### src/rtl/nrd_seq.sv
// Iterative non-restoring unsigned divider: one quotient bit per clock,
// start/busy/done handshake and divide-by-zero detection.
module nrd_seq #(
    parameter int unsigned W = 24
) (
    input  logic         clk,
    input  logic         rst,
    input  logic         start,
    input  logic [W-1:0] a,
    input  logic [W-1:0] b,
    output logic         busy,
    output logic         done,
    output logic [W-1:0] quo,
    output logic [W-1:0] rem,
    output logic         dbz
);

    localparam int unsigned CW = $clog2(W + 1);

    localparam logic [1:0] S_IDLE = 2'd0;
    localparam logic [1:0] S_RUN  = 2'd1;
    localparam logic [1:0] S_FIX  = 2'd2;

    logic [1:0]    state;
    logic [1:0]    state_nxt;
    logic [CW-1:0] cnt;
    logic [W-1:0]  dq;
    logic [W-1:0]  bq;
    logic [W:0]    p;
    logic [W:0]    p_shift;
    logic [W:0]    p_step;
    logic [W-1:0]  rem_fix;
    logic          last_iter;
    logic          accept;

    // One non-restoring step; P stays within [-B, B) so W+1 bits suffice
    // even though the shifted intermediate may wrap.
    always_comb begin
        p_shift   = {p[W-1:0], dq[W-1]};
        p_step    = p[W] ? (p_shift + {1'b0, bq}) : (p_shift - {1'b0, bq});
        rem_fix   = p[W] ? (p[W-1:0] + bq) : p[W-1:0];
        last_iter = (cnt == CW'(W - 1));
        accept    = start && (b != '0);
    end

    always_comb begin
        state_nxt = state;
        case (state)
            S_IDLE:  if (accept) state_nxt = S_RUN;
            S_RUN:   if (last_iter) state_nxt = S_FIX;
            S_FIX:   state_nxt = S_IDLE;
            default: state_nxt = S_IDLE;
        endcase
    end

    always_ff @(posedge clk) begin
        if (rst) state <= S_IDLE;
        else     state <= state_nxt;
    end

    // Datapath and registered outputs
    always_ff @(posedge clk) begin
        if (rst) begin
            cnt  <= '0;
            dq   <= '0;
            bq   <= '0;
            p    <= '0;
            busy <= 1'b0;
            done <= 1'b0;
            quo  <= '0;
            rem  <= '0;
            dbz  <= 1'b0;
        end else begin
            done <= 1'b0;
            case (state)
                S_IDLE: begin
                    if (accept) begin
                        dq   <= a;
                        bq   <= b;
                        p    <= '0;
                        cnt  <= '0;
                        busy <= 1'b1;
                        dbz  <= 1'b0;
                    end else if (start) begin
                        quo  <= '1;
                        rem  <= a;
                        dbz  <= 1'b1;
                        done <= 1'b1;
                    end
                end
                S_RUN: begin
                    p   <= p_step;
                    dq  <= {dq[W-2:0], ~p_step[W]};
                    cnt <= cnt + CW'(1);
                end
                S_FIX: begin
                    quo  <= dq;
                    rem  <= rem_fix;
                    done <= 1'b1;
                    busy <= 1'b0;
                end
                default: ;
            endcase
        end
    end

endmodule

### config.mk
export PLATFORM = ihp-sg13g2
export DESIGN_NAME = nrd_seq
export DESIGN_NICKNAME = d
export VERILOG_FILES = /design/src/rtl/nrd_seq.sv
export SDC_FILE = /design/constraint.sdc
export NUM_CORES = 1
export LEC_CHECK = 0
export ABC_AREA = 1
export BUFFER_PORTS_ARGS = -buffer_cell sg13g2_buf_2
export CELL_PAD_IN_SITES_DETAIL_PLACEMENT = 1
export CELL_PAD_IN_SITES_GLOBAL_PLACEMENT = 2
export CORE_MARGIN = 20
export CORE_UTILIZATION = 40
export CTS_CLUSTER_SIZE = 6
export DETAILED_ROUTE_END_ITERATION = 16
export PLACE_DENSITY_LB_ADDON = 0.1
export RECOVER_POWER = 25
export SYNTH_ARGS = -nofsm -noshare
export SYNTH_HDL_FRONTEND = slang
export SYNTH_SLANG_ARGS = --single-unit
export TNS_END_PERCENT = 5
### constraint.sdc
create_clock -name clk -period 6.11 [get_ports clk]
set_input_delay 0 -clock clk [delete_from_list [all_inputs] [get_ports clk]]
set_output_delay 0 -clock clk [all_outputs]
set_load 0.005 [all_outputs]
### ihp-sg13g2_excerpts/config.mk
# From ihp-sg13g2/config.mk (excerpt)
# The design's config.mk overrides what is set with ?=.
export DONT_USE_CELLS += \
sg13g2_lgcp_1 \
sg13g2_sighold \
sg13g2_slgcp_1 \
sg13g2_dfrbp_2
export CORE_MARGIN ?= 17.5
export PLACE_DENSITY ?= 0.65
export MIN_ROUTING_LAYER    ?= Metal2
export MAX_ROUTING_LAYER    ?= Metal5
### ihp-sg13g2_excerpts/tech.lef
# From ihp-sg13g2/lef/sg13g2_tech.lef (excerpt)
LAYER Metal1
  TYPE ROUTING ;
  DIRECTION HORIZONTAL ;
  PITCH 0.42 ;
  WIDTH 0.16 ;
END Metal1
LAYER Metal2
  TYPE ROUTING ;
  DIRECTION VERTICAL ;
  PITCH 0.48 ;
  WIDTH 0.20 ;
END Metal2
LAYER Metal3
  TYPE ROUTING ;
  DIRECTION HORIZONTAL ;
  PITCH 0.42 ;
  WIDTH 0.20 ;
END Metal3
LAYER Metal4
  TYPE ROUTING ;
  DIRECTION VERTICAL ;
  PITCH 0.48 ;
  WIDTH 0.20 ;
END Metal4
LAYER Metal5
  TYPE ROUTING ;
  DIRECTION HORIZONTAL ;
  PITCH 0.42 ;
  WIDTH 0.20 ;
END Metal5
# From ihp-sg13g2/lef/sg13g2_stdcell.lef (excerpt)
SITE CoreSite
  CLASS CORE ;
  SIZE 0.48 BY 3.78 ;
END CoreSite
### ihp-sg13g2_excerpts/setRC.tcl
# From ihp-sg13g2/setRC.tcl (excerpt)
# kohm/um and pF/um, for estimates until the routed wires are extracted.
set_layer_rc -layer Metal2 -resistance 2.53519E-03 -capacitance 1.69121E-04
set_layer_rc -layer Metal3 -resistance 1.54329E-03 -capacitance 1.82832E-04
set_layer_rc -layer Metal4 -resistance 6.31424E-04 -capacitance 1.66454E-04
set_layer_rc -layer Metal5 -resistance 6.84051E-04 -capacitance 8.57431E-05
set_wire_rc -signal -resistance 2.07259E-03 -capacitance 1.73072E-04
set_wire_rc -clock -resistance 2.48603E-03 -capacitance 1.44812E-04
### ihp-sg13g2_excerpts/cells.lib
/* An excerpt, not the whole library; the values are those that the flow read. Cells: for some kinds
   of gate, the type with the most instances after synthesis (run 1). It also covers part of the
   worst setup path after layout (run 1). Delay tables are given for some arcs of that path, cut to
   the rows and columns near its slews and loads. Other cells, attributes and tables are omitted. */
/* ihp-sg13g2/lib/sg13g2_stdcell_typ_1p20V_25C.lib */
library (sg13g2_stdcell_typ_1p20V_25C) {
  delay_model : table_lookup;
  capacitive_load_unit (1,pf);
  leakage_power_unit : "1pW";
  time_unit : "1ns";
  voltage_unit : "1V";
  nom_temperature : 25;
  nom_voltage : 1.2;
  operating_conditions (sg13g2_stdcell_typ_1p20V_25C) {
    process : 1;
    temperature : 25;
    voltage : 1.2;
  }
  lu_table_template (TIMING_DELAY_7x7ds1) {
    variable_1 : input_net_transition;
    variable_2 : total_output_net_capacitance;
  }
  cell (sg13g2_a21oi_1) {
    area : 9.072;
    cell_leakage_power : 114.477;
    pin (Y) {
      direction : "output";
      function : "!((A1*A2)+B1)";
    }
    pin (A1) {
      direction : "input";
      capacitance : 0.00301392;
      rise_capacitance : 0.00298592;
      fall_capacitance : 0.00304192;
    }
    pin (A2) {
      direction : "input";
      capacitance : 0.00304949;
      rise_capacitance : 0.00309582;
      fall_capacitance : 0.00300316;
    }
    pin (B1) {
      direction : "input";
      capacitance : 0.00287829;
      rise_capacitance : 0.0029488;
      fall_capacitance : 0.00280779;
    }
  }
  cell (sg13g2_a21oi_2) {
    area : 14.5152;
    pin (Y) {
      direction : "output";
      function : "!((A1*A2)+B1)";
      timing () {
        related_pin : "A1";
        timing_sense : negative_unate;
        timing_type : combinational;
        cell_rise (TIMING_DELAY_7x7ds1) {
          index_1 ("0.0186, 0.0966");
          index_2 ("0.001, 0.0468, 0.078");
          values ( \
            "0.0426892, 0.17852, 0.269002", \
            "0.0672979, 0.210893, 0.301835" \
          );
        }
      }
    }
    pin (A1) {
      direction : "input";
      capacitance : 0.00581304;
      rise_capacitance : 0.00575811;
      fall_capacitance : 0.00586796;
    }
    pin (A2) {
      direction : "input";
      capacitance : 0.00608028;
      rise_capacitance : 0.00617136;
      fall_capacitance : 0.0059892;
    }
    pin (B1) {
      direction : "input";
      capacitance : 0.00564011;
      rise_capacitance : 0.00578165;
      fall_capacitance : 0.00549856;
    }
  }
  cell (sg13g2_dfrbpq_1) {
    area : 48.9888;
    cell_leakage_power : 510.516;
    pin (Q) {
      direction : "output";
      function : "IQ";
      timing () {
        related_pin : "CLK";
        timing_sense : non_unate;
        timing_type : rising_edge;
        cell_fall (TIMING_DELAY_7x7ds1) {
          index_1 ("0.0186, 0.0966, 0.174");
          index_2 ("0.0234, 0.039");
          values ( \
            "0.209118, 0.243731", \
            "0.246853, 0.281603", \
            "0.272107, 0.306819" \
          );
        }
      }
    }
    pin (CLK) {
      direction : "input";
      capacitance : 0.00276968;
      rise_capacitance : 0.00296935;
      fall_capacitance : 0.00253673;
    }
    pin (D) {
      direction : "input";
      capacitance : 0.00141962;
      rise_capacitance : 0.00140953;
      fall_capacitance : 0.00142972;
    }
    pin (RESET_B) {
      direction : "input";
      capacitance : 0.00508666;
      rise_capacitance : 0.00509659;
      fall_capacitance : 0.00507838;
    }
    ff (IQ,IQN) {
      clear : "RESET_B'";
      clocked_on : "CLK";
      next_state : "D";
    }
  }
  cell (sg13g2_inv_2) {
    area : 7.2576;
    pin (Y) {
      direction : "output";
      function : "!(A)";
      timing () {
        related_pin : "A";
        timing_sense : negative_unate;
        timing_type : combinational;
        cell_fall (TIMING_DELAY_7x7ds1) {
          index_1 ("0.0186, 0.0966");
          index_2 ("0.001, 0.0468");
          values ( \
            "0.0173028, 0.0716669", \
            "0.0342181, 0.117249" \
          );
        }
      }
    }
    pin (A) {
      direction : "input";
      capacitance : 0.00567488;
      rise_capacitance : 0.0057764;
      fall_capacitance : 0.00557335;
    }
  }
  cell (sg13g2_nand2_1) {
    area : 7.2576;
    cell_leakage_power : 81.2456;
    pin (Y) {
      direction : "output";
      function : "!(A*B)";
      timing () {
        related_pin : "B";
        timing_sense : negative_unate;
        timing_type : combinational;
        cell_fall (TIMING_DELAY_7x7ds1) {
          index_1 ("0.0186, 0.0966, 0.174");
          index_2 ("0.001, 0.0234");
          values ( \
            "0.0350609, 0.128175", \
            "0.0596944, 0.16506", \
            "0.0739712, 0.196359" \
          );
        }
      }
    }
    pin (A) {
      direction : "input";
      capacitance : 0.00288593;
      rise_capacitance : 0.00292764;
      fall_capacitance : 0.00284422;
    }
    pin (B) {
      direction : "input";
      capacitance : 0.00297812;
      rise_capacitance : 0.00309603;
      fall_capacitance : 0.0028602;
    }
  }
  cell (sg13g2_nor2_2) {
    area : 10.8864;
    pin (Y) {
      direction : "output";
      function : "!(A+B)";
      timing () {
        related_pin : "B";
        timing_sense : negative_unate;
        timing_type : combinational;
        cell_rise (TIMING_DELAY_7x7ds1) {
          index_1 ("0.0186, 0.0966, 0.174");
          index_2 ("0.001, 0.0234, 0.039");
          values ( \
            "0.0310609, 0.0993172, 0.144975", \
            "0.0515849, 0.133242, 0.179925", \
            "0.062146, 0.161613, 0.212425" \
          );
        }
      }
    }
    pin (A) {
      direction : "input";
      capacitance : 0.00580332;
      rise_capacitance : 0.0057576;
      fall_capacitance : 0.00584904;
    }
    pin (B) {
      direction : "input";
      capacitance : 0.00560432;
      rise_capacitance : 0.00575112;
      fall_capacitance : 0.00545751;
    }
  }
  cell (sg13g2_o21ai_1) {
    area : 9.072;
    cell_leakage_power : 126.64;
    pin (Y) {
      direction : "output";
      function : "!((A1+A2)*B1)";
    }
    pin (A1) {
      direction : "input";
      capacitance : 0.00337155;
      rise_capacitance : 0.00346418;
      fall_capacitance : 0.00327892;
    }
    pin (A2) {
      direction : "input";
      capacitance : 0.0033406;
      rise_capacitance : 0.00352754;
      fall_capacitance : 0.00315366;
    }
    pin (B1) {
      direction : "input";
      capacitance : 0.00320963;
      rise_capacitance : 0.00329962;
      fall_capacitance : 0.00311964;
    }
  }
}
# [After elaboration in Yosys (flattened, before gate mapping)]
# Cells that the tools add are included.
[classes] addsub=4 n_eq_ne=7 muxes=24 bitwise=1 reduce_logical=12
[ops] op="$mux W24" count=6
[ops] op="$pmux W24 S2" count=3
[ops] op="$mux W25" count=2
[ops] op="$pmux W25 S2" count=1
[ops] op="$add A25 B24 Y25" count=1
[ops] op="$sub A25 B24 Y25" count=1
[ops] op="$add A24 B24 Y24" count=1
[ops] op="$reduce_bool A24 Y1" count=1
[ops] op="$pmux W5 S2" count=1
[ops] op="$reduce_and A2 Y1" count=5
[ops] op="$ne A2 B2 Y1 const B" count=4
[ops] op="$reduce_bool A2 Y1" count=3
[ops] op="$add A5 B1 Y5 const B" count=1
[ops] op="$eq A5 B5 Y1 const B" count=1
[ops] op="$mux W1" count=5
[ops] op="$mux W5" count=1
[ops] op="$mux W2" count=2
[ops] op="$pmux W1 S2" count=2
[ops] op="$pmux W2 S2" count=1
[ops] op="$reduce_and A3 Y1" count=1
[ops] op="$eq A2 B1 Y1 const B" count=1
[ops] op="$eq A2 B2 Y1 const B" count=1
[ops] op="$logic_not A2 Y1" count=1
[ops] op="$logic_and A1 B1 Y1" count=1
[ops] op="$not A1 Y1" count=1
[totals] register_bits=131 in_bits=51 out_inout_bits=51 elab_cells=58

# [Logic depth before layout (Yosys ltp)]
# Gate-level depths: netlist (run 1).
[logic_depth] word_depth=4 mapped_depth=32 depth_no_buf=31

# [Least setup slack after synthesis (run 1)]
# OpenSTA, ideal clock, no wires.
[synth_path] path_type="reg2reg" start="reg bq[0]" end="reg dq[0]" setup_time_ns=0.126 arrival_time_ns=2.381 required_ns=5.984 path_slack_ns=3.603 path_stages_with_launch=32 path_buffers=1 period_less_slack_ns=2.507 cell_sequence="dfrbpq_1 buf_8 nor2_2 nand3_1 nand3b_1 nor2_2 nand3_1 nand3b_1 nand3b_1 nor2_2 inv_2 nor2_2 nand2_2 nor2_2 nor2_1 xnor2_1 nand2_1 nor2b_2 nor2b_1 nand2_1 nand2_2 nand2_1 nand2_2 nand2_2 nand2_2 nand2_2 nand2_2 nand2_2 nand2_2 nand3_1 nand2_1 a21oi_2"
[synth_between] elab_chain_cells=4 word_cells_on_any_way=5 classes_between="add/sub (2); mux (2); bitwise (1)"
[synth_rtl] element="from (decl)" line_no="28" source="logic [W-1:0] bq;"
[synth_rtl] element="from (signal assigned)" line_no="66" source="bq <= '0;"
[synth_rtl] element="from (signal assigned)" line_no="79" source="bq <= b;"
[synth_rtl] element="$sub A25 B24 Y25 / $add A25 B24 Y25 (equally long branches)" line_no="40" source="p_step = p[W] ? (p_shift + {1'b0, bq}) : (p_shift - {1'b0, bq});"
[synth_rtl] element="$mux W25 *" line_no="40"
[synth_rtl] element="$not A1 Y1 *" line_no="93" source="dq <= {dq[W-2:0], ~p_step[W]};"
[synth_rtl] element="$pmux W24 S2 *" line_no="75" source="case (state)"
[synth_rtl] element="to (signal assigned)" line_no="93"
[synth_rtl] element="to (decl)" line_no="27" source="logic [W-1:0] dq;"
# Mark *: on every way between the ends. The rest lies on a longest branch, timed or not.
# A chain may end at the register's enable or synchronous reset.

# [Worst setup path after layout (run 1)]
[layout_path] start="reg bq[1]" end="reg dq[0]"
# Same word-level chain as after synthesis.

# [Cells and area after synthesis (run 1), for the excerpt's cell types]
[synth_cells_by_type] lib_cell="a21oi_1" count=202 total_area_um2=1832.5
[synth_cells_by_type] lib_cell="nand2_1" count=185 total_area_um2=1342.7
[synth_cells_by_type] lib_cell="o21ai_1" count=133 total_area_um2=1206.6
[synth_cells_by_type] lib_cell="dfrbpq_1" count=131 total_area_um2=6417.5
[synth_cells_by_type] lib_cell="nor2_2" count=8 total_area_um2=87.1
[synth_cells_by_type] lib_cell="a21oi_2" count=4 total_area_um2=58.1
[synth_cells_by_type] lib_cell="inv_2" count=2 total_area_um2=14.5
[synth_cells_by_type] lib_cell="other types (24)" count=469 total_area_um2=3989.7
[synth_cells_by_type] lib_cell="total" count=1134 total_area_um2=14948.7

# [Worst setup path after layout (run 1), arc by arc]
# Loads are pin plus wire capacitance. Wire resistance can move a delay away from a plain table lookup.
[layout_launch] path_type="reg2reg" launch_clk_at_ns=0.3670
[layout_path_arcs] lib_cell="dfrbpq_1" pins="CLK->Q" edges="rise->fall" wire_delay_in_ns=0.0000 in_slew_ns=0.0264 output_load_pF=0.0327 cell_delay_ns=0.2332 t_out_ns=0.6001
[layout_path_arcs] lib_cell="nor2_2" pins="B->Y" edges="fall->rise" wire_delay_in_ns=0.0005 in_slew_ns=0.1056 output_load_pF=0.0147 cell_delay_ns=0.1038 t_out_ns=0.7045
[layout_path_arcs] lib_cell="nand3_1" pins="A->Y" edges="rise->fall" wire_delay_in_ns=0.0002 in_slew_ns=0.0878 output_load_pF=0.0136 cell_delay_ns=0.1486 t_out_ns=0.8532
[layout_path_arcs] lib_cell="nand3b_1" pins="A_N->Y" edges="fall->fall" wire_delay_in_ns=0.0002 in_slew_ns=0.1373 output_load_pF=0.0111 cell_delay_ns=0.1803 t_out_ns=1.0337
[layout_path_arcs] lib_cell="nor2_2" pins="B->Y" edges="fall->rise" wire_delay_in_ns=0.0002 in_slew_ns=0.1175 output_load_pF=0.0115 cell_delay_ns=0.0950 t_out_ns=1.1289
[layout_path_arcs] lib_cell="nand3_1" pins="A->Y" edges="rise->fall" wire_delay_in_ns=0.0001 in_slew_ns=0.0779 output_load_pF=0.0175 cell_delay_ns=0.1698 t_out_ns=1.2988
[layout_path_arcs] lib_cell="nand3b_1" pins="A_N->Y" edges="fall->fall" wire_delay_in_ns=0.0004 in_slew_ns=0.1669 output_load_pF=0.0107 cell_delay_ns=0.1852 t_out_ns=1.4843
[layout_path_arcs] lib_cell="nand3b_1" pins="A_N->Y" edges="fall->fall" wire_delay_in_ns=0.0001 in_slew_ns=0.1149 output_load_pF=0.0144 cell_delay_ns=0.1944 t_out_ns=1.6788
[layout_path_arcs] lib_cell="nor2_2" pins="B->Y" edges="fall->rise" wire_delay_in_ns=0.0002 in_slew_ns=0.1430 output_load_pF=0.0109 cell_delay_ns=0.0986 t_out_ns=1.7776
[layout_path_arcs] lib_cell="inv_2" pins="A->Y" edges="rise->fall" wire_delay_in_ns=0.0000 in_slew_ns=0.0798 output_load_pF=0.0062 cell_delay_ns=0.0392 t_out_ns=1.8169
[layout_path_arcs] lib_cell="nor2_2" pins="B->Y" edges="fall->rise" wire_delay_in_ns=0.0001 in_slew_ns=0.0256 output_load_pF=0.0122 cell_delay_ns=0.0678 t_out_ns=1.8847
[layout_path_arcs] lib_cell="nand2_2" pins="A->Y" edges="rise->fall" wire_delay_in_ns=0.0001 in_slew_ns=0.0731 output_load_pF=0.0103 cell_delay_ns=0.0658 t_out_ns=1.9506
[layout_path_arcs] lib_cell="[... 6 more ...]"
[layout_path_arcs] lib_cell="nand2_1" pins="B->Y" edges="rise->fall" wire_delay_in_ns=0.0000 in_slew_ns=0.0681 output_load_pF=0.0061 cell_delay_ns=0.0735 t_out_ns=2.5716
[layout_path_arcs] lib_cell="nand2_2" pins="A->Y" edges="fall->rise" wire_delay_in_ns=0.0000 in_slew_ns=0.0518 output_load_pF=0.0114 cell_delay_ns=0.0456 t_out_ns=2.6172
[layout_path_arcs] lib_cell="nand2_1" pins="A->Y" edges="rise->fall" wire_delay_in_ns=0.0002 in_slew_ns=0.0461 output_load_pF=0.0068 cell_delay_ns=0.0642 t_out_ns=2.6816
[layout_path_arcs] lib_cell="nand2_2" pins="A->Y" edges="fall->rise" wire_delay_in_ns=0.0001 in_slew_ns=0.0531 output_load_pF=0.0150 cell_delay_ns=0.0521 t_out_ns=2.7338
[layout_path_arcs] lib_cell="nand2_2" pins="A->Y" edges="rise->fall" wire_delay_in_ns=0.0002 in_slew_ns=0.0497 output_load_pF=0.0107 cell_delay_ns=0.0590 t_out_ns=2.7931
[layout_path_arcs] lib_cell="nand2_2" pins="A->Y" edges="fall->rise" wire_delay_in_ns=0.0001 in_slew_ns=0.0472 output_load_pF=0.0112 cell_delay_ns=0.0439 t_out_ns=2.8370
[layout_path_arcs] lib_cell="nand2_2" pins="A->Y" edges="rise->fall" wire_delay_in_ns=0.0001 in_slew_ns=0.0473 output_load_pF=0.0180 cell_delay_ns=0.0755 t_out_ns=2.9126
[layout_path_arcs] lib_cell="nand2_2" pins="A->Y" edges="fall->rise" wire_delay_in_ns=0.0002 in_slew_ns=0.0671 output_load_pF=0.0110 cell_delay_ns=0.0497 t_out_ns=2.9625
[layout_path_arcs] lib_cell="nand3_1" pins="A->Y" edges="rise->fall" wire_delay_in_ns=0.0001 in_slew_ns=0.0399 output_load_pF=0.0061 cell_delay_ns=0.0825 t_out_ns=3.0452
[layout_path_arcs] lib_cell="nand3_1" pins="B->Y" edges="fall->rise" wire_delay_in_ns=0.0001 in_slew_ns=0.0779 output_load_pF=0.0091 cell_delay_ns=0.0777 t_out_ns=3.1229
[layout_path_arcs] lib_cell="nand2_1" pins="A->Y" edges="rise->fall" wire_delay_in_ns=0.0001 in_slew_ns=0.0840 output_load_pF=0.0080 cell_delay_ns=0.0832 t_out_ns=3.2062
[layout_path_arcs] lib_cell="a21oi_2" pins="A1->Y" edges="fall->rise" wire_delay_in_ns=0.0001 in_slew_ns=0.0651 output_load_pF=0.0024 cell_delay_ns=0.0617 t_out_ns=3.2680
[layout_path_end] arrival_time_ns=3.2680 required_ns=6.3474 path_slack_ns=3.0794

==> qor.csv, run 1 <==
metric,value,unit
result_of_the_run,"finished, violations left",
failed_checks,fanout limit,
maxClockFrequency,330.0,MHz
maxSlewViolCount,0,
drv.max_cap_violation_count,0,
vias_post_dr,8447,
fin_setup_tns,0,ns
tritoncts,built,
report.final.setup_viol,0,
critical_path.slowest_cell,dfrbpq_1,
timing.critical_path.fanout_max,7,
number_of_global_route_vias_before_repair,8945,
top_layer_used,Metal4,
grt_first_pass_wirelength,60570,um
overflow,0,
final_nets,1537,
synth.largest_area_cell,dfrbpq_1,
report.final.hold_viol_count,0,
metal3_wirelength,15690,um
detail-route-antenna-nets,0,
drt-pass1-iter-count,5,
die_w,233.3,um
synth.cells.most_frequent,"a21oi_1, nand2_1, o21ai_1, dfrbpq_1, inv_1",
critical_path.most_common_cell,nand2_2,
slew_worst_pin,0.3246,ns
static-leakage-power,1.036,uW
detail_route.wirelength,39060,um
crit_type,register to register,
quantity_of_gates_resized_following_cts,0,
die_y,233.3,um
clock_sink_count,131,
post_synth_inst_count,1134,
max_slew_margin,87.05,%
floorplan.rows,50,
final_core_util,52.55,%
clk_path_buf_depth,3,
antennaDiodeCount,0,
synth.ff_latch_count,131,
ys.warnings.count,1,
mappedNetlistArea,14950,sq um
port-buffer-count,101,
initial_core_util,40.99,%
post-synth-top-area-fraction,42.93,%
grt_antenna_before_repair,0,
wl_metal2,22520,um
timing.final.crit_period,3.031,ns
clk_latency,0.38,ns
dominantRegCellSynth,dfrbpq_1,
finalClockSkew,0.01422,ns
critPathLaunchType,register,
number_of_vias_per_cell_after_detailed_routing,5.681,
ir_worst_vdd,13.36,mV
coreArea,36470,sq um
synth_top_cells_by_area,"dfrbpq_1, a21oi_1, nand2_1",
layout-drive-gt1-share,8.944,%
post_layout_nonfiller_instances,1487,
placed_cells_incl_taps,1384,
power.density,157.1,nW/um^2
area_growth,28.20,%
clk_pin_slew_worst_paths,0.03,ns
cts_post_setup_buffers_inserted,0,
synth_area_per_cell,13.18,sq um
fanout_violations,1,
floorplan_die_area,54440,sq um
kind_of_capture_point_of_the_worst_setup_path,register,
r2r_slack,3.08,ns
drt-wirelength-per-cell,26.27,um
pin_count_of_the_biggest_net_entering_global_routing,17,
metal4WireLength,854,um
ports,102,
min_path_type,input pin to register,
timing.critical_path.slowest_cell_delay,0.23,ns
gr-usage-all-layers,9.575,%
layout_worst_path_cycle_share,49.60,%
cts_htree_levels,5,
clockRootBuffer,buf_8,
detailedPlacementHpwl,30530,um
cts-buffers-inserted,49,
gp_congestion,0.5192,
synthMostInstantiatedCell,a21oi_1,
drt_iter0_drc,364,
synth_cell_type_count,31,
cp_data_required_time,6.35,ns
cp_data_arrival_time,3.27,ns
grt_setup_unrepaired,no,
synth-seq-area-share,42.93,%
drc,0,
taps,0,
worst_hold_check_slack,0.2198,ns
[power by group]
group | internal (uW) | switching (uW)
combinational | 229 | 375
sequential | 1250 | 40.5
clock | 777 | 343
total | 2250 | 758
[stage by stage]
stage / setup slack [ns] / total power (uW) / area [sq um]
after floorplan: 3.603 / 1723 / 15890
after global placement: 3.160 / 1856 / 16890
after detailed placement: 3.103 / 1869 / 16890
after CTS: 3.074 / 3016 / 19250
after global routing: 2.659 / 3150 / 19160
final: 3.079 / 3011 / 19160
[cells by family after synthesis]
logic type / synth area share [%]
other: 0.04855
xor gates and xnor gates: 3.884
buffers and inverters: 7.744
AOI/OAI and AO/OA: 21.93
DFF: 42.93
and+or+nand+nor: 23.46
[registers in the layout, summed over array words and instances, names as in the netlist]
name	cells
busy	1
done	1
state	2
dbz	1
dq	24
quo	24
bq	24
p	25
rem	24
cnt	5
[final timing paths]
kind	startpoint	end	cells after the start
hold / removal	rst	quo[21]$_SDFFE_PP0P_	3
hold reg to reg	cnt[1]$_SDFFE_PP0P_	cnt[1]$_SDFFE_PP0P_	2
setup / recovery	bq[1]$_SDFFE_PP0P_	dq[0]$_SDFFE_PP0P_	29
setup reg to reg	bq[1]$_SDFFE_PP0P_	dq[0]$_SDFFE_PP0P_	29
[layout by cell type, fill, tap and decap left out, drive strengths merged, types with 2 or more instances in the layout]
| cell type | instances |
|---|---|
| o21ai | 133 |
| nand2b | 22 |
| inv | 125 |
| dfrbpq | 131 |
| nand2 | 196 |
| a22oi | 5 |
| dlygate4sd3 | 51 |
| xnor2 | 30 |
| and2 | 5 |
| nor2 | 104 |
| xor2 | 10 |
| nand4 | 2 |
| a21o | 2 |
| tiehi | 131 |
| nand3b | 21 |
| a221oi | 7 |
| buf | 229 |
| nand3 | 57 |
| a21oi | 206 |
| nor4 | 6 |
| nor2b | 12 |
[layout make-up]
cell class	count	area (sq um)
inverters	122	667.7
clock buffers	49	1504
clock inverters	3	16.33
repair buffers	231	2241
flip-flops and latches	131	6418
tie cells	131	950.7
fillers	2666	17310
multi-input cells	820	7366
[repair_timing]
| item | CTS | global route |
|---|---|---|
| hold buffers | 51 | 0 |
| setup endpoints to repair | 0 | 0 |
| hold endpoints to repair | 76 | 0 |
[worst max-delay path: cells and delay by family, from the launching register on]
family,cells,cell delay (ns)
compound gates,1,0.06
simple gates,26,2.46
flops,1,0.23
xor+xnor,1,0.12
buf+inv,1,0.04
[per-layer routing]
layer   up-vias  global-route usage, %
Metal3      122                  13.81
Metal4        0                0.08030
Metal2     3882                  25.77
Metal1     4443                      -
Metal5        -                      0
Note: power is estimated with default switching activity, not from simulation.
==> run 2: changes to the inputs <==
--- a/config.mk
+++ b/config.mk
@@ -5,12 +5,12 @@
 export SDC_FILE = /design/constraint.sdc
 export NUM_CORES = 1
 export LEC_CHECK = 0
-export ABC_AREA = 1
+export ABC_AREA = 0
 export BUFFER_PORTS_ARGS = -buffer_cell sg13g2_buf_2
 export CELL_PAD_IN_SITES_DETAIL_PLACEMENT = 1
 export CELL_PAD_IN_SITES_GLOBAL_PLACEMENT = 2
 export CORE_MARGIN = 20
-export CORE_UTILIZATION = 40
+export CORE_UTILIZATION = 35
 export CTS_CLUSTER_SIZE = 6
 export DETAILED_ROUTE_END_ITERATION = 16
 export PLACE_DENSITY_LB_ADDON = 0.1
==> constraint.sdc (replaced) <==
create_clock -name clk -period 2.55 [get_ports clk]
set_input_delay 0 -clock clk [delete_from_list [all_inputs] [get_ports clk]]
set_output_delay 0 -clock clk [all_outputs]
set_load 0.005 [all_outputs]
==> run 2 against run 1 <==
Net effect:
- the flow finishes with violations (fanout limit, setup timing)
- global-route usage decreased by 0.75 points
- design area up 18%
- sequential cell count did not move
- non-clock buffer count grew 164
- sequential power increased by 140%
- synthesized cell count grew 16%
- final cell count rose by 18%
- critical path type unchanged
- critical endpoint is now rem[23]$_SDFFE_PP0P_
- largest cell class unchanged
==> qor.csv, run 2 <==
metric,value,unit,change
critPathLaunchType,register,,
min_path_type,input pin to register,,
maxClockFrequency,378.1,MHz,+15%
synth-xor-area-share,8.142,%,+4.3 points
worst_hold_path_cell_count,3,,unchanged
post-synth-top-area-fraction,36.73,%,-6.2 points
drv.max_cap_violation_count,0,,unchanged
synth.ff_latch_count,131,,unchanged
kind_of_capture_point_of_the_worst_setup_path,register,,
area_growth,29.31,%,
die_w,263.4,um,+13%
slew_worst_pin,0.5178,ns,+0.1931 ns
r2r_slack,-0.09,ns,-3.17 ns
floorplan.rows,58,,+16%
maxSlewViolCount,0,,unchanged
report.final.hold_viol_count,0,,unchanged
coreArea,48930,sq um,+34%
overflow,0,,unchanged
ir_worst_vdd,5.553,mV,-58%
min_delay_worst_endpoint,rem[16]$_SDFFE_PP0P_,,
synth.largest_area_cell,dfrbpq_1,,
detail_route.wirelength,46270,um,+18%
timing.final.crit_period,2.645,ns,-0.3857 ns
grt_antenna_before_repair,0,,unchanged
final_nets,1810,,+18%
synth.cells.most_frequent,"nand2_1, nor2_1, dfrbpq_1, a21oi_1, buf_1",,
ports,102,,unchanged
initial_core_util,35.71,%,-5.3 points
timing.critical_path.cells,"buf_1, buf_2, or2_1, and3_1, a21o_1, nor4_2, nor4_2, a21o_1, a221oi_1, nor4_2, nor3_2, buf_2, a21o_1, a22oi_1, nor4_2, mux2_1, or3_1",,
synth_cell_type_count,34,,+9.7%
detail-route-antenna-nets,0,,unchanged
die_y,263.4,um,+13%
clk_path_buf_depth,3,,unchanged
synth_top_cells_by_area,"dfrbpq_1, nand2_1, nor2_1",,
top_layer_used,Metal4,,
synth-simple-area-share,28.38,%,+4.9 points
clk_pin_slew_worst_paths,0.03,ns,about the same
ys.warnings.count,1,,unchanged
failed_checks,"fanout limit, setup timing",,
clk_latency,0.38,ns,about the same
timing.critical_path.slowest_cell_delay,0.32,ns,+0.09 ns
register_ranked_first_by_flip_flop_count,p,,
timing.critical_path.fanout_max,6,,-1
layout_worst_path_cycle_share,103.7,%,+54 points
clockRootBuffer,buf_8,,
synth_comb_area_leader,simple AND/OR/NAND/NOR gates,,
grt_first_pass_wirelength,72010,um,+19%
cp_data_required_time,2.80,ns,-3.55 ns
drt_iter0_drc,400,,+9.9%
fanout_violations,1,,unchanged
cts-buffers-inserted,49,,unchanged
layout-drive-gt1-share,9.659,%,+0.71 points
layout_commonest_cell,buf_1,,
max_slew_margin,79.35,%,-7.7 points
drc,0,,unchanged
cp_data_arrival_time,2.89,ns,-0.38 ns
reg2reg_to,rem[23]$_SDFFE_PP0P_,,
post_synth_inst_count,1313,,+16%
compound_cell_area_share_of_the_yosys_netlist,17.94,%,-4.0 points
antennaDiodeCount,0,,unchanged
detailedPlace.worstSlack,-0.1969,ns,-3.300 ns
synth.area.mux_share,1.973,%,+2.0 points
setup_slack,-0.09492,ns,-3.174 ns
port-buffer-count,101,,unchanged
reg2reg_from,bq[2]$_SDFFE_PP0P_,,
mappedNetlistArea,17470,sq um,+17%
num-fill-cells,3572,,+34%
gp_congestion,0.5064,,-2.5%
report.final.setup_viol,6,,+6
power.density,349.7,nW/um^2,+120%
dominantRegCellSynth,dfrbpq_1,,
metal4WireLength,931,um,+9.0%
final_cell_mix,"buf_1, nand2_1, nor2_1, tiehi, dfrbpq_1",,
number_of_vias_per_cell_after_detailed_routing,5.615,,-1.2%
critical_path.slowest_cell,a221oi_1,,
result_of_the_run,"finished, violations left",,
wl_metal2,24930,um,+11%
gr-usage-all-layers,8.826,%,-0.75 points
finalClockSkew,0.02297,ns,+0.008748 ns
crit_type,register to register,,
pin_count_of_the_biggest_net_entering_global_routing,17,,unchanged
fin_setup_tns,-0.2748,ns,-0.2748 ns
hold_path.startpoint,rst,,
synth_area_per_cell,13.31,sq um,+0.95%
number_of_global_route_vias_before_repair,10690,,+20%
vias_post_dr,9882,,+17%
cell_depth_of_the_worst_flop_to_flop_path,17,,-41%
grt_setup_unrepaired,yes,,
tritoncts,built,,
clock_sink_count,131,,unchanged
detailedPlacementHpwl,36550,um,+20%
largest_reg_flops,25,,unchanged
drt-pass1-iter-count,4,,-1
drt-wirelength-per-cell,26.29,um,about the same
floorplan_die_area,69400,sq um,+27%
synthMostInstantiatedCell,nand2_1,,
taps,0,,unchanged
static-leakage-power,1.597,uW,+54%
cts_htree_levels,5,,unchanged
critical_path.most_common_cell,nor4_2,,
synth-seq-area-share,36.73,%,-6.2 points
metal3_wirelength,20400,um,+30%
-- run 2: cell types whose count changed in the layout (fill, tap and decap cells not counted), sizes merged, moves of 35 or more --
cell,before,now
buf,229,394
xnor2,30,76
a21oi,206,131
nor3,1,72
nor2,104,172
inv,125,39
nand3,57,22
-- run 2: cell type report --
type,instances,area (sq um),share of cell area (%)
clock buffers,49,1504,6.657
clock inverters,3,16.33,0.07227
inverters,36,196.0,0.8673
multi-input cells,1015,9957,44.07
flip-flops and latches,131,6425,28.43
tie cells,131,950.7,4.208
repair buffers,395,3545,15.69
-- run 2: what timing repair did --
action,4_1_cts,5_1_grt
hold buffers,50,0
endpoints found under the setup margin,10,17
pin swaps,25,9
gates resized for setup,18,5
setup buffers,13,1
endpoints found under the hold margin,74,0
-- run 2: how the worst max path moves through the flow --
| stage | from | to | slack (ns) | cells past startpoint |
|---|---|---|---|---|
| global route | bq[0]$_SDFFE_PP0P_ | p[22]$_SDFFE_PP0P_ | -0.30 | 19 |
| finish | bq[2]$_SDFFE_PP0P_ | rem[23]$_SDFFE_PP0P_ | -0.09 | 17 |
| global placement | bq[0]$_SDFFE_PP0P_ | p[19]$_SDFFE_PP0P_ | -0.15 | 19 |
| CTS | bq[1]$_SDFFE_PP0P_ | p[22]$_SDFFE_PP0P_ | -0.07 | 17 |
| floorplan | bq[0]$_SDFFE_PP0P_ | dq[0]$_SDFFE_PP0P_ | 0.08 | 17 |
| detailed placement | bq[0]$_SDFFE_PP0P_ | p[19]$_SDFFE_PP0P_ | -0.20 | 18 |
-- run 2: critical path: cells and delay by family (launching register included) --
kind / cells / cell delay (ns)
AOI/OAI and AO/OA: 5 / 0.86
and+or+nand+nor: 8 / 0.98
buffers and inverters: 3 / 0.32
muxes: 1 / 0.18
DFF: 1 / 0.19
-- run 2: where the power goes --
part / total (uW) / internal, uW / switching, uW
combinational: 2120 / 927 / 1190
clock: 2700 / 1860 / 838
sequential: 3080 / 2960 / 116
-- run 2: logic make-up after synthesis --
group	Yosys count
compound gates	312
xor+xnor	98
mux	19
flops	131
buf+inv	166
simple gates	586
other cells	1
-- run 2: routing by layer --
metal | vias up | global-route usage [%]
Metal5 | - | 0
Metal4 | 0 | 0.1065
Metal3 | 132 | 13.98
Metal2 | 4402 | 22.07
Metal1 | 5348 | -
-- run 2: stage by stage --
stage | utilization (%) | total power [uW] | instance area (sq um) | std cells | hold slack (ns)
after floorplan | - | 4480 | 18420 | 1443 | 0.1058
after global placement | 41.05 | 5087 | 20090 | 1644 | 0.1813
after detailed placement | 41.05 | 5122 | 20090 | 1644 | 0.1858
after CTS | 46.23 | 7937 | 22620 | 1759 | 0.1523
after global routing | 46.17 | 8327 | 22590 | 1760 | 0.1600
final | 46.17 | 7902 | 22590 | 1760 | 0.1762
==> run 3: changes to the inputs <==
--- a/config.mk
+++ b/config.mk
@@ -11,10 +11,13 @@
 export CELL_PAD_IN_SITES_GLOBAL_PLACEMENT = 2
 export CORE_MARGIN = 20
 export CORE_UTILIZATION = 35
+export CTS_BUF_LIST = sg13g2_buf_16
 export CTS_CLUSTER_SIZE = 6
 export DETAILED_ROUTE_END_ITERATION = 16
+export GPL_TIMING_DRIVEN = 0
 export PLACE_DENSITY_LB_ADDON = 0.1
 export RECOVER_POWER = 25
+export SETUP_SLACK_MARGIN = 0.02
 export SYNTH_ARGS = -nofsm -noshare
 export SYNTH_HDL_FRONTEND = slang
 export SYNTH_SLANG_ARGS = --single-unit
==> run 3 against run 2 <==
Net effect:
- the flow still finishes with violations (fanout limit, setup timing)
- via count grew 6.0%
- power grew 16%
- register-to-register slack lost 0.18 ns
- final cell count grew 1.4%
- setup slack lost 0.18 ns
- critical endpoint is now dq[0]$_SDFFE_PP0P_
- largest power group is now clock
==> qor.csv, run 3 (synthesis results as in run 2) <==
metric,value,unit,change
result_of_the_run,"finished, violations left",,
worst_hold_path_cell_count,3,,unchanged
detail_route.wirelength,54950,um,+19%
floorplan_die_area,69400,sq um,unchanged
finalClockSkew,0.007683,ns,-0.01528 ns
final_core_util,48.60,%,+2.4 points
slew_worst_pin,0.7597,ns,+0.2419 ns
vias_post_dr,10470,,+6.0%
report.final.setup_viol,12,,+6
cts_htree_levels,5,,unchanged
power.density,386.2,nW/um^2,+10%
die_y,263.4,um,unchanged
grt_antenna_before_repair,0,,unchanged
r2r_slack,-0.27,ns,-0.18 ns
static-leakage-power,1.556,uW,-2.6%
kind_of_capture_point_of_the_worst_setup_path,register,,
worst_hold_check_slack,0.01627,ns,-0.1599 ns
timing.critical_path.slowest_cell_delay,0.23,ns,-0.09 ns
gr-usage-all-layers,10.31,%,+1.5 points
maxSlewViolCount,0,,unchanged
setup_slack,-0.2723,ns,-0.1774 ns
drt_iter0_drc,592,,+48%
detailedPlace.worstSlack,-0.7813,ns,-0.5844 ns
layout_commonest_cell,buf_1,,
cp_data_arrival_time,2.99,ns,+0.10 ns
placed_cells_incl_taps,1638,,-0.36%
number_of_global_route_vias_before_repair,10840,,+1.4%
reg2reg_from,bq[0]$_SDFFE_PP0P_,,
register_ranked_first_by_flip_flop_count,p,,
drc,0,,unchanged
gp_congestion,0.5011,,-1.0%
ports,102,,unchanged
ir_worst_vdd,4.983,mV,-10%
max_slew_margin,69.70,%,-9.6 points
final_nets,1834,,+1.3%
critical_path.most_common_cell,buf_8,,
final_cell_mix,"buf_1, nand2_1, nor2_1, tiehi, dfrbpq_1",,
clk_pin_slew_worst_paths,0.02,ns,about the same
taps,0,,unchanged
fanout_violations,1,,unchanged
largest_reg_flops,25,,unchanged
detail-route-antenna-nets,0,,unchanged
timing.critical_path.cells,"buf_8, nor4_2, buf_2, nand4_1, buf_4, buf_8, or4_1, buf_8, or4_1, nor2_2, a21oi_2, mux2_1, a221oi_1, buf_2, nand3_1, a221oi_1, nand2b_2, a21o_1, and4_2, a21o_1",,
drv.max_cap_violation_count,0,,unchanged
min_path_type,input pin to register,,
layout_worst_path_cycle_share,110.7,%,+7.0 points
cp_data_required_time,2.72,ns,-0.08 ns
report.final.hold_viol_count,0,,unchanged
cell_depth_of_the_worst_flop_to_flop_path,20,,+3
tritoncts,built,,
initial_core_util,35.71,%,unchanged
number_of_vias_per_cell_after_detailed_routing,5.871,,+4.6%
fin_setup_tns,-1.820,ns,-1.545 ns
floorplan.rows,58,,unchanged
failed_checks,"fanout limit, setup timing",,
pin_count_of_the_biggest_net_entering_global_routing,17,,unchanged
drt-pass1-iter-count,4,,unchanged
clk_path_buf_depth,3,,unchanged
critical_path.slowest_cell,or4_1,,
hold_path.startpoint,a[11],,
reg2reg_to,dq[0]$_SDFFE_PP0P_,,
layout-drive-gt1-share,11.38,%,+1.7 points
die_w,263.4,um,unchanged
timing.critical_path.fanout_max,4,,-2
overflow,0,,unchanged
crit_type,register to register,,
area_growth,36.12,%,
drt-wirelength-per-cell,30.80,um,+17%
grt_setup_unrepaired,yes,,
critPathLaunchType,register,,
port-buffer-count,100,,-0.99%
clock_sink_count,131,,unchanged
min_delay_worst_endpoint,rem[11]$_SDFFE_PP0P_,,
clockRootBuffer,buf_16,,
maxClockFrequency,354.3,MHz,-6.3%
cts-buffers-inserted,49,,unchanged
grt_first_pass_wirelength,80910,um,+12%
clk_latency,0.29,ns,-0.09 ns
antennaDiodeCount,0,,unchanged
coreArea,48930,sq um,unchanged
post_layout_nonfiller_instances,1784,,+1.4%
detailedPlacementHpwl,43220,um,+18%
timing.final.crit_period,2.822,ns,+0.1774 ns
[run 3: stage by stage]
stage               cell area (sq um)  total power, uW
global placement                19320             4996
floorplan                       18420             4480
global route                    23780             9565
CTS                             23430             9082
detailed placement              20010             5135
finish                          23780             9184
[run 3: how the worst max path moves through the flow]
| stage | startpoint | to | slack (ns) | cells past startpoint |
|---|---|---|---|---|
| 6_report | bq[0]$_SDFFE_PP0P_ | dq[0]$_SDFFE_PP0P_ | -0.27 | 20 |
| 2_1_floorplan | bq[0]$_SDFFE_PP0P_ | dq[0]$_SDFFE_PP0P_ | 0.08 | 17 |
| 3_3_place_gp | p[24]$_SDFFE_PP0P_ | dq[0]$_SDFFE_PP0P_ | -0.54 | 17 |
| 5_1_grt | bq[0]$_SDFFE_PP0P_ | p[19]$_SDFFE_PP0P_ | -0.46 | 20 |
| 4_1_cts | bq[0]$_SDFFE_PP0P_ | dq[0]$_SDFFE_PP0P_ | -0.25 | 19 |
| 3_5_place_dp | p[24]$_SDFFE_PP0P_ | dq[0]$_SDFFE_PP0P_ | -0.78 | 17 |
[run 3: per-layer routing]
metal | GRT usage, % | wire length, um
Metal2 | 25.74 | 29120
Metal4 | 0.2130 | 1662
Metal5 | 0 | 33
Metal3 | 16.31 | 24130
[run 3: timing repair]
action	in CTS	in global routing
hold buffers	46	0
setup buffers	27	25
setup endpoints to repair	31	41
resized for setup	47	47
pin swaps	30	42
hold endpoints to repair	50	0
[run 3: worst max-delay path, delay by kind of cell (launching register included)]
family	cells	cell delay [ns]
buffers and inverters	6	0.62
DFF	1	0.18
AOI/OAI and AO/OA	5	0.59
and+or+nand+nor	8	1.19
muxes	1	0.13
[run 3: layout make-up]
| type | instances | area [sq um] |
|---|---|---|
| Clock inverter | 3 | 16.33 |
| Fill cell | 3492 | 25150 |
| Clock buffer | 49 | 2223 |
| Timing Repair Buffer | 292 | 2867 |
| Inverter | 36 | 199.6 |
| Multi-Input combinational cell | 1015 | 10020 |
| Sequential cell | 131 | 6427 |
| Buffer | 127 | 1080 |
| Tie cell | 131 | 950.7 |
[run 3: power by group]
part / internal (uW) / switching, uW
Sequential: 2970 / 48.7
Combinational: 959 / 1410
Clock: 2780 / 1020
Total: 6710 / 2470
